File: config.mk
export PLATFORM = ihp-sg13g2
export DESIGN_NAME = mac_lanes_window
export DESIGN_NICKNAME = d
export VERILOG_FILES = /design/src/rtl/mac_lanes_window.sv
export SDC_FILE = /design/constraint.sdc
export NUM_CORES = 2
export LEC_CHECK = 0
export BUFFER_PORTS_ARGS = -buffer_cell sg13g2_buf_2
export CAP_MARGIN = 20
export CELL_PAD_IN_SITES_DETAIL_PLACEMENT = 1
export CELL_PAD_IN_SITES_GLOBAL_PLACEMENT = 1
export CORE_MARGIN = 17
export CORE_UTILIZATION = 27
export DETAILED_ROUTE_END_ITERATION = 8
export HOLD_SLACK_MARGIN = 0.03
export PLACE_DENSITY_LB_ADDON = 0.1
export SLEW_MARGIN = 20
export SYNTH_ARGS = -nofsm -noshare
export SYNTH_HDL_FRONTEND = slang
export SYNTH_SLANG_ARGS = --single-unit
File: constraint.sdc
create_clock -name clk_i -period 7.4 [get_ports clk_i]
set_clock_uncertainty 0.05 [all_clocks]
set_input_delay 1.48 -clock clk_i [delete_from_list [all_inputs] [get_ports clk_i]]
set_output_delay 1.48 -clock clk_i [all_outputs]
set_load 0.05 [all_outputs]
File: src/rtl/mac_lanes_window.sv
// Multi-lane fixed-point multiply-accumulate with optional windowed output.
// Each accepted beat adds the sum of lanes_p signed a*b products into a signed
// accumulator. A result leaves through a registered valid/ready port, either
// every beat (window_p == 0) or once every window_p beats. Overflow wraps or
// saturates, and a sticky flag marks every result whose window overflowed.
module mac_lanes_window #(
  parameter int int_in_p   = 8,
  parameter int frac_in_p  = 8,
  parameter int int_out_p  = 16,
  parameter int frac_out_p = 16,
  parameter int lanes_p    = 2,
  parameter int window_p   = 4,
  parameter int saturate_p = 1
) (
  input  logic                                           clk_i,
  input  logic                                           reset_ni,
  input  logic [lanes_p*(int_in_p+frac_in_p)-1:0]        a_i,
  input  logic [lanes_p*(int_in_p+frac_in_p)-1:0]        b_i,
  input  logic                                           clear_i,
  input  logic                                           valid_i,
  output logic                                           ready_o,
  output logic                                           valid_o,
  output logic [int_out_p+frac_out_p-1:0]                data_o,
  output logic                                           sat_o,
  input  logic                                           ready_i
);

  localparam int W_IN   = int_in_p + frac_in_p;
  localparam int W_OUT  = int_out_p + frac_out_p;
  localparam int W_PROD = 2 * W_IN;
  // One guard bit for the accumulator add plus headroom for the lane sum.
  localparam int W_SUM  = W_OUT + $clog2(lanes_p) + 1;
  // A running accumulator never counts beats; keep a 1-bit counter so the
  // declaration stays legal.
  localparam int CNT_W  = (window_p > 0) ? $clog2(window_p + 1) : 1;
  localparam int LAST_I = (window_p > 0) ? window_p - 1 : 0;
  localparam logic [CNT_W-1:0] LAST_CNT = LAST_I[CNT_W-1:0];

  localparam logic signed [W_OUT-1:0] MAX_V = {1'b0, {(W_OUT-1){1'b1}}};
  localparam logic signed [W_OUT-1:0] MIN_V = {1'b1, {(W_OUT-1){1'b0}}};

  logic signed [W_OUT-1:0]  acc;
  logic [CNT_W-1:0]         beat_cnt;
  logic                     ovf_flag;

  logic signed [W_IN-1:0]   a_lane;
  logic signed [W_IN-1:0]   b_lane;
  logic signed [W_PROD-1:0] p_lane;
  logic signed [W_SUM-1:0]  prod_sum;
  logic signed [W_OUT-1:0]  base;
  logic signed [W_SUM-1:0]  sum_full;
  logic [W_SUM-W_OUT:0]     sum_top;
  logic                     new_ovf;
  logic signed [W_OUT-1:0]  acc_nx;
  logic [CNT_W-1:0]         cnt_eff;
  logic                     flag_eff;
  logic                     emit_beat;
  logic                     accept;

  // Sum of sign-extended lane products for the current beat.
  always_comb begin
    prod_sum = '0;
    a_lane   = '0;
    b_lane   = '0;
    p_lane   = '0;
    for (int k = 0; k < lanes_p; k++) begin
      a_lane   = a_i[k*W_IN +: W_IN];
      b_lane   = b_i[k*W_IN +: W_IN];
      p_lane   = a_lane * b_lane;
      prod_sum = prod_sum + W_SUM'(p_lane);
    end
  end

  // Accumulate at full width, detect overflow of the output range and clip.
  always_comb begin
    base     = clear_i ? '0 : acc;
    sum_full = W_SUM'(base) + prod_sum;
    // In range exactly when every bit from the output sign bit upward agrees.
    sum_top  = sum_full[W_SUM-1:W_OUT-1];
    new_ovf  = (|sum_top) & ~(&sum_top);
    acc_nx   = sum_full[W_OUT-1:0];
    if (new_ovf && (saturate_p != 0)) begin
      acc_nx = sum_full[W_SUM-1] ? MIN_V : MAX_V;
    end
  end

  // A clear arriving with a beat makes that beat the first of a fresh window,
  // so both the window position and the sticky flag are taken as zero.
  always_comb begin
    cnt_eff   = clear_i ? '0 : beat_cnt;
    flag_eff  = clear_i ? 1'b0 : ovf_flag;
    emit_beat = (window_p == 0) ? 1'b1 : (cnt_eff == LAST_CNT);
    ready_o   = !valid_o || ready_i || !emit_beat;
    accept    = valid_i && ready_o;
  end

  // Accumulator, window position and sticky overflow flag.
  always_ff @(posedge clk_i or negedge reset_ni) begin
    if (!reset_ni) begin
      acc      <= '0;
      beat_cnt <= '0;
      ovf_flag <= 1'b0;
    end else if (accept) begin
      if (emit_beat) begin
        acc      <= (window_p == 0) ? acc_nx : '0;
        beat_cnt <= '0;
        ovf_flag <= 1'b0;
      end else begin
        acc      <= acc_nx;
        beat_cnt <= cnt_eff + CNT_W'(1);
        ovf_flag <= flag_eff | new_ovf;
      end
    end else if (clear_i) begin
      acc      <= '0;
      beat_cnt <= '0;
      ovf_flag <= 1'b0;
    end
  end

  // Registered result port; data_o keeps its last value once consumed.
  always_ff @(posedge clk_i or negedge reset_ni) begin
    if (!reset_ni) begin
      valid_o <= 1'b0;
      data_o  <= '0;
      sat_o   <= 1'b0;
    end else if (accept && emit_beat) begin
      valid_o <= 1'b1;
      data_o  <= acc_nx;
      sat_o   <= flag_eff | new_ovf;
    end else if (valid_o && ready_i) begin
      valid_o <= 1'b0;
    end
  end

endmodule

File: ihp-sg13g2_excerpts/config.mk
# Some lines of ihp-sg13g2/config.mk
# The design's config.mk overrides what is set with ?=.
export DONT_USE_CELLS += \
sg13g2_lgcp_1 \
sg13g2_sighold \
sg13g2_slgcp_1 \
sg13g2_dfrbp_2
export CORE_MARGIN ?= 17.5
export PLACE_DENSITY ?= 0.65
export MIN_ROUTING_LAYER    ?= Metal2
export MAX_ROUTING_LAYER    ?= Metal5
File: ihp-sg13g2_excerpts/tech.lef
# Some lines of ihp-sg13g2/lef/sg13g2_tech.lef
LAYER Metal1
  TYPE ROUTING ;
  DIRECTION HORIZONTAL ;
  PITCH 0.42 ;
  WIDTH 0.16 ;
END Metal1
LAYER Metal2
  TYPE ROUTING ;
  DIRECTION VERTICAL ;
  PITCH 0.48 ;
  WIDTH 0.20 ;
END Metal2
LAYER Metal3
  TYPE ROUTING ;
  DIRECTION HORIZONTAL ;
  PITCH 0.42 ;
  WIDTH 0.20 ;
END Metal3
LAYER Metal4
  TYPE ROUTING ;
  DIRECTION VERTICAL ;
  PITCH 0.48 ;
  WIDTH 0.20 ;
END Metal4
LAYER Metal5
  TYPE ROUTING ;
  DIRECTION HORIZONTAL ;
  PITCH 0.42 ;
  WIDTH 0.20 ;
END Metal5
# Some lines of ihp-sg13g2/lef/sg13g2_stdcell.lef
SITE CoreSite
  CLASS CORE ;
  SIZE 0.48 BY 3.78 ;
END CoreSite
File: ihp-sg13g2_excerpts/setRC.tcl
# Some lines of ihp-sg13g2/setRC.tcl
# Resistance in kohm and capacitance in pF, per um of wire. Final timing uses extracted values instead.
set_layer_rc -layer Metal2 -resistance 2.53519E-03 -capacitance 1.69121E-04
set_layer_rc -layer Metal3 -resistance 1.54329E-03 -capacitance 1.82832E-04
set_layer_rc -layer Metal4 -resistance 6.31424E-04 -capacitance 1.66454E-04
set_layer_rc -layer Metal5 -resistance 6.84051E-04 -capacitance 8.57431E-05
set_wire_rc -signal -resistance 2.07259E-03 -capacitance 1.73072E-04
set_wire_rc -clock -resistance 2.48603E-03 -capacitance 1.44812E-04
File: ihp-sg13g2_excerpts/cells.lib
/* An excerpt, not the whole library; the values are those that the flow read. It holds, for a
   selection of cell families, the type with the most total area after synthesis. Some cells of the
   worst setup path after layout are included. Some of that path's arcs have their delay table, in
   full. Further tables are examples, with their first few index points only. Other cells,
   attributes and tables are omitted. */
/* ihp-sg13g2/lib/sg13g2_stdcell_typ_1p20V_25C.lib */
library (sg13g2_stdcell_typ_1p20V_25C) {
  delay_model : table_lookup;
  capacitive_load_unit (1,pf);
  leakage_power_unit : "1pW";
  time_unit : "1ns";
  voltage_unit : "1V";
  nom_temperature : 25;
  nom_voltage : 1.2;
  operating_conditions (sg13g2_stdcell_typ_1p20V_25C) {
    process : 1;
    temperature : 25;
    voltage : 1.2;
  }
  power_lut_template (POWER_7x7ds1) {
    variable_1 : input_transition_time;
    variable_2 : total_output_net_capacitance;
  }
  lu_table_template (TIMING_DELAY_7x7ds1) {
    variable_1 : input_net_transition;
    variable_2 : total_output_net_capacitance;
  }
  cell (sg13g2_a21oi_1) {
    area : 9.072;
    cell_leakage_power : 114.477;
    pin (Y) {
      direction : "output";
      function : "!((A1*A2)+B1)";
      max_capacitance : 0.3;
      timing () {
        related_pin : "A1";
        timing_sense : negative_unate;
        timing_type : combinational;
        cell_fall (TIMING_DELAY_7x7ds1) {
          index_1 ("0.0186, 0.0966, 0.174, 0.3294, 0.6408, 1.263, 2.5074");
          index_2 ("0.001, 0.0234, 0.039, 0.0648, 0.108, 0.18, 0.3");
          values ( \
            "0.0394872, 0.134277, 0.198303, 0.303911, 0.480465, 0.77393, 1.26324", \
            "0.0686326, 0.176287, 0.240891, 0.346468, 0.522885, 0.816986, 1.30587", \
            "0.0868663, 0.213236, 0.281434, 0.38842, 0.564757, 0.85844, 1.34795", \
            "0.112125, 0.271752, 0.351187, 0.467424, 0.647851, 0.941855, 1.43065", \
            "0.147382, 0.359059, 0.459309, 0.598676, 0.801644, 1.10879, 1.59943", \
            "0.194549, 0.483526, 0.615471, 0.796653, 1.04631, 1.40214, 1.92879", \
            "0.256659, 0.649864, 0.832757, 1.07519, 1.40579, 1.85542, 2.48437" \
          );
        }
      }
    }
    pin (A1) {
      direction : "input";
      capacitance : 0.00301392;
    }
    pin (A2) {
      direction : "input";
      capacitance : 0.00304949;
    }
    pin (B1) {
      direction : "input";
      capacitance : 0.00287829;
    }
  }
  cell (sg13g2_buf_2) {
    area : 9.072;
    pin (X) {
      direction : "output";
      function : "A";
      max_capacitance : 0.6;
      timing () {
        related_pin : "A";
        timing_sense : positive_unate;
        timing_type : combinational;
        cell_fall (TIMING_DELAY_7x7ds1) {
          index_1 ("0.0186, 0.0966, 0.174, 0.3294, 0.6408, 1.263, 2.5074");
          index_2 ("0.001, 0.0468, 0.078, 0.1296, 0.216, 0.36, 0.6");
          values ( \
            "0.0610477, 0.122568, 0.157706, 0.215185, 0.311077, 0.470558, 0.736255", \
            "0.0973287, 0.160149, 0.195372, 0.252816, 0.348678, 0.508213, 0.773823", \
            "0.121182, 0.185907, 0.221283, 0.278717, 0.374545, 0.533945, 0.799671", \
            "0.154834, 0.224317, 0.259635, 0.317004, 0.4127, 0.572011, 0.837483", \
            "0.200369, 0.278554, 0.314848, 0.371552, 0.466412, 0.625818, 0.890958", \
            "0.25536, 0.348347, 0.386094, 0.442896, 0.537948, 0.696205, 0.961124", \
            "0.323575, 0.436744, 0.478766, 0.539276, 0.635419, 0.794093, 1.05872" \
          );
        }
      }
    }
    pin (A) {
      direction : "input";
      capacitance : 0.00261926;
    }
  }
  cell (sg13g2_nand2_1) {
    area : 7.2576;
    cell_leakage_power : 81.2456;
    pin (Y) {
      direction : "output";
      function : "!(A*B)";
      max_capacitance : 0.3;
      internal_power () {
        related_pin : "B";
        rise_power (POWER_7x7ds1) {
          index_1 ("0.0186, 0.0966");
          index_2 ("0.001, 0.0234");
          values ( \
            "0.00191815, 0.00206323", \
            "0.00176814, 0.00192937" \
          );
        }
      }
    }
    pin (A) {
      direction : "input";
      capacitance : 0.00288593;
    }
    pin (B) {
      direction : "input";
      capacitance : 0.00297812;
    }
  }
  cell (sg13g2_o21ai_1) {
    area : 9.072;
    cell_leakage_power : 126.64;
    pin (Y) {
      direction : "output";
      function : "!((A1+A2)*B1)";
      max_capacitance : 0.3;
    }
    pin (A1) {
      direction : "input";
      capacitance : 0.00337155;
    }
    pin (A2) {
      direction : "input";
      capacitance : 0.0033406;
    }
    pin (B1) {
      direction : "input";
      capacitance : 0.00320963;
    }
  }
  cell (sg13g2_xnor2_1) {
    area : 14.5152;
    cell_leakage_power : 194.767;
    pin (Y) {
      direction : "output";
      function : "!(A^B)";
      max_capacitance : 0.3;
      internal_power () {
        related_pin : "B";
        rise_power (POWER_7x7ds1) {
          index_1 ("0.0186, 0.0966");
          index_2 ("0.001, 0.0234, 0.039");
          values ( \
            "0.00795466, 0.0079216, 0.00774113", \
            "0.00761747, 0.00777512, 0.00773681" \
          );
        }
      }
    }
    pin (A) {
      direction : "input";
      capacitance : 0.00562179;
    }
    pin (B) {
      direction : "input";
      capacitance : 0.00508831;
    }
  }
}
# --- Word level (Yosys, flattened, before mapping) ---
# Cells that the tools add are included.
totals:
  register_bits: 70
  inputBits: 69
  output_inout_bits: 35
  word_cells: 38
classes:
  addsub: 3
  n_mul: 2
  eq_ne: 1
  muxes: 13
  n_bitwise: 3
  n_reduce_logical: 10
ops:
  columns: ["op", "n"]
  rows:
  - ["$mux 32", 5]
  - ["$mul 16x16->32", 2]
  - ["$add 32x33->34", 1]
  - ["$add 32x32->33", 1]
  - ["$mux 3", 3]
  - ["$mux 1", 5]
  - ["$add 3x1->3 const B", 1]
  - ["$eq 3x2->1 const B", 1]
  - ["$logic_and 1x1->1", 3]
  - ["$reduce_and 3->1", 1]
  - ["$reduce_or 3->1", 1]
  - ["$logic_not 1->1", 2]
  - ["$logic_or 1x1->1", 2]
  - ["$reduce_bool 2->1", 1]
  - ["$and 1x1->1", 1]
  - ["$not 1->1", 1]
  - ["$or 1x1->1", 1]

# --- Logic depth before layout (Yosys ltp) ---
depth:
  depth_word: 9
  ltp_mapped: 43
  ltp_nobuf: 29

# --- Worst setup path after synthesis ---
# No wires, ideal clock.
synth_timing:
  path_type: "input to register"
  from: "in b_i[18]"
  to: "reg acc[10]"
  setup_ps: 118
  arrival_time_ps: 5732
  required_time_ps: 7232
  setup_slack_ps: 1500
  stages: 38
  n_path_buf: 10
  cell_sequence: "buf_8 > buf_16 > or2_1 > buf_2 > nor2b_1 > o21ai_1 > xor2_1 > xor2_1 > a221oi_1 > nand2_1 > a22oi_1 > buf_1 > xnor2_1 > xnor2_1 > xnor2_1 > mux2_1 > nor4_2 > xnor2_1 > [2 not listed] > buf_8 > nand2_1 > a221oi_1 > o21ai_1 > a221oi_1 > or4_1 > buf_2 > and2_2 > buf_8 > nand3b_1 > a221oi_1 > nor4_1 > a21oi_2 > buf_8 > nand2b_2 > buf_8 > buf_16 > nand2_2"
synth_between:
  elab_chain_len: 9
  elab_cells_between_ends: 11
  cone_classes: "2 x add/sub; 1 x mul; 4 x mux; 2 x bitwise; 2 x reduce/logical"
synth_rtl:
  columns: ["item", "line", "rtl"]
  rows:
  - ["start, declared", "18", "input logic [lanes_p*(int_in_p+frac_in_p)-1:0] b_i,"]
  - ["$mul 16x16->32 *", "69", "p_lane = a_lane * b_lane;"]
  - ["$add 32x32->33 *", "70", "prod_sum = prod_sum + W_SUM'(p_lane);"]
  - ["$add 32x33->34 *", "77", "sum_full = W_SUM'(base) + prod_sum;"]
  - ["$reduce_and 3->1", "80", "new_ovf = (|sum_top) & ~(&sum_top);"]
  - ["$not 1->1", "80", null]
  - ["$and 1x1->1", "80", null]
  - ["$mux 32 *", "82", "if (new_ovf && (saturate_p != 0)) begin"]
  - ["$mux 32 *", "104", "if (emit_beat) begin"]
  - ["$mux 32 *", "103", "end else if (accept) begin"]
  - ["end signal, assigned", "105", "acc <= (window_p == 0) ? acc_nx : '0;"]
  - ["end signal, assigned", "109", "acc <= acc_nx;"]
  - ["end, declared", "42", "logic signed [W_OUT-1:0] acc;"]
# Mark *: on every way between the ends. The rest lies on a longest branch, timed or not.
# A chain may end at the register's enable or synchronous reset.

# --- Final worst setup path ---
layout_timing:
  from: "in b_i[22]"
  to: "reg acc[5]"
# The elaborated chain is that of the path after synthesis.

# --- The excerpt's cells in the synthesized netlist ---
synth_cells_by_type:
  columns: ["lib_cell", "n", "area_um2"]
  rows:
  - ["xnor2_1", 974, 14137.8]
  - ["nand2_1", 937, 6800.4]
  - ["o21ai_1", 698, 6332.3]
  - ["a21oi_1", 477, 4327.3]
  - ["buf_2", 144, 1306.4]
  - ["types not in the excerpt (37)", 3543, 42362.5]
  - ["total", 6773, 75266.7]

# --- Worst setup path after layout, arc by arc ---
# With extracted wires. A load is pins plus wire; the timer also models wire resistance, so a delay can differ from the table's value at that load.
layout_path_start:
  path_type: "input to register"
  port_arrival_ns: 1.4800
layout_arcs:
  columns: ["lib_cell", "arc", "edge_in_out", "input_wire_delay_ns", "input_transition_ns", "output_load_pF", "cell_delay_ns", "out_arrival_ns"]
  rows:
  - ["buf_2", "A to X", "rise to rise", 0.0000, 0.0001, 0.0418, 0.1083, 1.5883]
  - ["buf_1", "A to X", "rise to rise", 0.0021, 0.0937, 0.0198, 0.1370, 1.7274]
  - ["buf_1", "A to X", "rise to rise", 0.0003, 0.0886, 0.0322, 0.1702, 1.8979]
  - ["nand3b_1", "C to Y", "rise to fall", 0.0003, 0.1371, 0.0035, 0.1105, 2.0087]
  - ["a21o_1", "A2 to X", "fall to fall", 0.0000, 0.0636, 0.0035, 0.1259, 2.1346]
  - ["and4_1", "C to X", "fall to fall", 0.0000, 0.0294, 0.0134, 0.1108, 2.2454]
  - ["a22oi_1", "A1 to Y", "fall to rise", 0.0002, 0.0538, 0.0296, 0.2359, 2.4816]
  - ["xor2_1", "B to X", "rise to rise", 0.0010, 0.2746, 0.0218, 0.2690, 2.7516]
  - ["xnor2_1", "B to Y", "rise to fall", 0.0004, 0.2215, 0.0222, 0.2130, 2.9650]
  - ["nor3_2", "C to Y", "fall to rise", 0.0006, 0.1646, 0.0301, 0.2263, 3.1919]
  - ["nor2_1", "B to Y", "rise to fall", 0.0006, 0.2282, 0.0182, 0.1456, 3.3380]
  - ["a221oi_1", "B2 to Y", "fall to rise", 0.0001, 0.1114, 0.0063, 0.1878, 3.5260]
  - ["[16 not listed]", null, null, null, null, null, null, null]
  - ["buf_1", "A to X", "rise to rise", 0.0005, 0.0469, 0.0101, 0.0884, 5.8991]
  - ["nor3_1", "A to Y", "rise to fall", 0.0001, 0.0499, 0.0065, 0.0545, 5.9537]
  - ["buf_2", "A to X", "fall to fall", 0.0001, 0.0693, 0.0076, 0.0936, 6.0474]
  - ["a21oi_1", "A2 to Y", "fall to rise", 0.0001, 0.0263, 0.0073, 0.0946, 6.1422]
  - ["nor2_1", "A to Y", "rise to fall", 0.0001, 0.0871, 0.0042, 0.0580, 6.2003]
  - ["o21ai_1", "A1 to Y", "fall to rise", 0.0000, 0.0364, 0.0060, 0.1084, 6.3088]
  - ["a21oi_1", "A1 to Y", "rise to fall", 0.0001, 0.0933, 0.0067, 0.0948, 6.4036]
  - ["a21oi_2", "A1 to Y", "fall to rise", 0.0000, 0.0809, 0.0134, 0.1007, 6.5043]
  - ["buf_8", "A to X", "rise to rise", 0.0002, 0.0840, 0.0420, 0.1034, 6.6080]
  - ["nand2b_2", "B to Y", "rise to fall", 0.0011, 0.0357, 0.0472, 0.1386, 6.7476]
  - ["buf_4", "A to X", "fall to fall", 0.0008, 0.1487, 0.0576, 0.1562, 6.9046]
  - ["nand2_1", "A to Y", "fall to rise", 0.0014, 0.0607, 0.0042, 0.0449, 6.9510]
layout_path_end:
  arrival_time_ns: 6.9510
  required_time_ns: 7.4505
  setup_slack_ns: 0.4995

==> out/qor.txt <==
====================================================================================
Result of the run                                                       complete, but fails checks
Violations in the final reports                                         fanout limit
Layout net count                                                                6996
Clock slew at reported path FFs                                              0.02 ns
Width of the die                                                              562 µm
Depth of the CTS H-tree                                                            4
# port buffers                                                                   103
Max-slew headroom                                                              80.0%
Core Area                                                                  0.277 mm²
Global-route wire length before repair                                     346000 µm
Placed Cells incl. Taps                                                         6789
Slowest CP cell                                                         sg13g2_xor2_1
Hold violation total from the final report                                         0
Commonest non-fill, non-tap cell in the layout                          sg13g2_xnor2_1
GRT overflow                                                                       0
Number of design rule violations left after detail routing                         0
Pins over their fanout limit                                                       1
Most Frequent Cell on Critical Path                                     sg13g2_o21ai_1
Mean number of vias per cell                                                    6.46
Data arrival at the endpoint of the critical path                            6.95 ns
Detailed-route wire length                                                 238000 µm
Transition at the pin with the smallest max-transition slack                0.501 ns
Routed length per instance                                                   34.4 µm
Shortest period the worst path allows                                        6.90 ns
Later-pin clock latency in the skew report                                   0.22 ns
Syn avg cell area                                                           11.1 µm²
Net count of the mapped netlist                                                 6842
Critical path buffers and inverters                                               11
Depth of the critical timing path with buffers and inverters included             40
FP Rows                                                                          139
Initial standard-cell utilization of the core                                  27.2%
Post-Synthesis Cell Area                                                  0.0753 mm²
Seq cells post-synth                                                              70
Maximum buffer depth of the clock tree                                             2
Final count of negative-setup-slack endpoints                                      0
Count of pins on the block boundary                                              104
Diodes inserted                                                                    0
Vertical die dimension                                                        562 µm
Overall track demand over capacity in global routing                           9.33%
1st-pass router iterations                                                         5
Full die area                                                              0.316 mm²
Element type at the critical path start                                 primary input
Worst R2R Path Depth                                                              39
Synthesized instance count                                                      6773
Type of destination of the critical path                                    register
Share of the cycle needed by the critical path after routing                   93.3%
CP peak stage delay                                                          0.27 ns
Final HPWL DP                                                              210000 µm
Vias                                                                           44800
Required @ worst endpoint                                                    7.45 ns
Summed negative setup slack over all endpoints                                  0 ns
Clock root cell                                                         sg13g2_buf_16
Distinct cell type count of the synthesized netlist                               42
Util after Layout                                                              26.6%
Initial antenna violation count                                                    1
Post-cts hold buffer count                                                         0
Class of the tightest hold or removal check                             register to register
TritonCTS clock tree                                                           built
Worst Hold Depth                                                                   2
Share of the yosys chip area belonging to registers                            4.56%
CP Max Fanout                                                                      8
Area overhead of the layout relative to synthesis                             -2.08%
Largest net degree at the start of global routing                                 17
Crit-path leading delay family                                          compound AO/OA/AOI/OAI gates
Vias in the first global route                                                 46300
Most frequent cells in the layout                                       sg13g2_xnor2_1, sg13g2_nand2_1, sg13g2_o21ai_1, sg13g2_buf_1, sg13g2_a21oi_1
Fraction of layout instances using a drive strength above 1                    5.51%
Class of the most critical setup path                                   primary input to register
Routability congestion estimate                                                0.471
Top_reg_cell synth                                                      sg13g2_dfrbpq_1
Number of warnings printed during yosys synthesis                                  1
Number of DRC markers in iteration 0                                            2093
Sinks on Clock Net                                                                70
Non-filler instance count after layout                                          6935
Achievable clock frequency                                                   145 MHz
Tap cells                                                                          0
Max_cap viols                                                                      0
Number of CTS-inserted buffers                                                    17
Antenna Violating Nets Remaining                                                   0
Number of max-slew violations in the final report                                  0
====================================================================================
[layer usage]
layer	wire length [µm]	GRT usage, %
Metal5	14	0
Metal4	3980	0.141
Metal3	116000	16.6
Metal2	119000	20.9
[tightest hold or removal path, cell delays in order (launching register included)]
cell and delay, ns:
sg13g2_dfrbpq_1 0.17, sg13g2_nand2_1 0.04, sg13g2_o21ai_1 0.04
[cell usage after synthesis (167+ instances only)]
master | n | share of area, %
sg13g2_nand4_1 | 184 | 2.7
sg13g2_o21ai_1 | 698 | 8.4
sg13g2_nand2b_1 | 167 | 2.0
sg13g2_nor2_1 | 411 | 4.0
sg13g2_a21oi_1 | 477 | 5.7
sg13g2_nand3_1 | 198 | 2.4
sg13g2_a22oi_1 | 242 | 3.5
sg13g2_nand2_1 | 937 | 9.0
sg13g2_buf_8 | 169 | 5.3
sg13g2_a21o_1 | 181 | 3.1
sg13g2_xor2_1 | 311 | 6.0
sg13g2_buf_1 | 381 | 3.7
sg13g2_xnor2_1 | 974 | 19
[timing repair]
action | CTS | global route
setup endpoints to repair | 63 | 66
gates resized for setup | 1 | 17
endpoints found under the hold margin | 0 | 0
setup buffers | 0 | 119
pin swaps | 0 | 65
[cell type report]
class                      count  area [µm²]
clock buffer                  17         771
clock inverter                10        54.4
fill                       21900      203000
inverter                     133         729
multi-input combinational   5764       60700
sequential                    70        3430
timing repair buffer         941        8040
[sequential cells by signal, indices dropped and copies added, names as in the netlist]
register,count
beat_cnt,3
sat_o,1
data_o,32
valid_o,1
acc,32
ovf_flag,1
[cell families (layout without fill, tap and decap cells)]
group           count (synthesis)  count (layout)  share of synthesized area [%]
compound gates               1721            1721                           23.1
flops                          70              70                           4.56
simple gates                 2684            2684                           30.8
xor+xnor                     1285            1285                           24.8
buf+inv                       939            1101                           14.9
mux                            74              74                           1.81
[per-stage QoR]
| stage | worst slack [ns] | instance area (µm²) | hold WS [ns] |
|---|---|---|---|
| 5_1_grt | -0.0196 | 73700 | 0.254 |
| 3_5_place_dp | -0.399 | 71600 | 0.229 |
| 2_1_floorplan | 1.50 | 75300 | 0.227 |
| 6_report | 0.499 | 73700 | 0.236 |
| 3_3_place_gp | -0.412 | 71600 | 0.228 |
| 4_1_cts | 0.0682 | 72500 | 0.237 |
[path summary, 6_finish.rpt]
path                             from         end  slack [ns]
hold reg to reg            data_o[28]  data_o[28]        0.24
setup / recovery              b_i[22]      acc[5]        0.50
max in group asynchronous    reset_ni      acc[8]        4.82
min in group asynchronous    reset_ni   data_o[0]        1.65
hold / removal             data_o[28]  data_o[28]        0.24
setup reg to reg               acc[5]      acc[5]        1.77
Power is left out: the tool's default activity adds up to more than one toggle a clock period on the data nets, which glitch-free logic cannot reach.
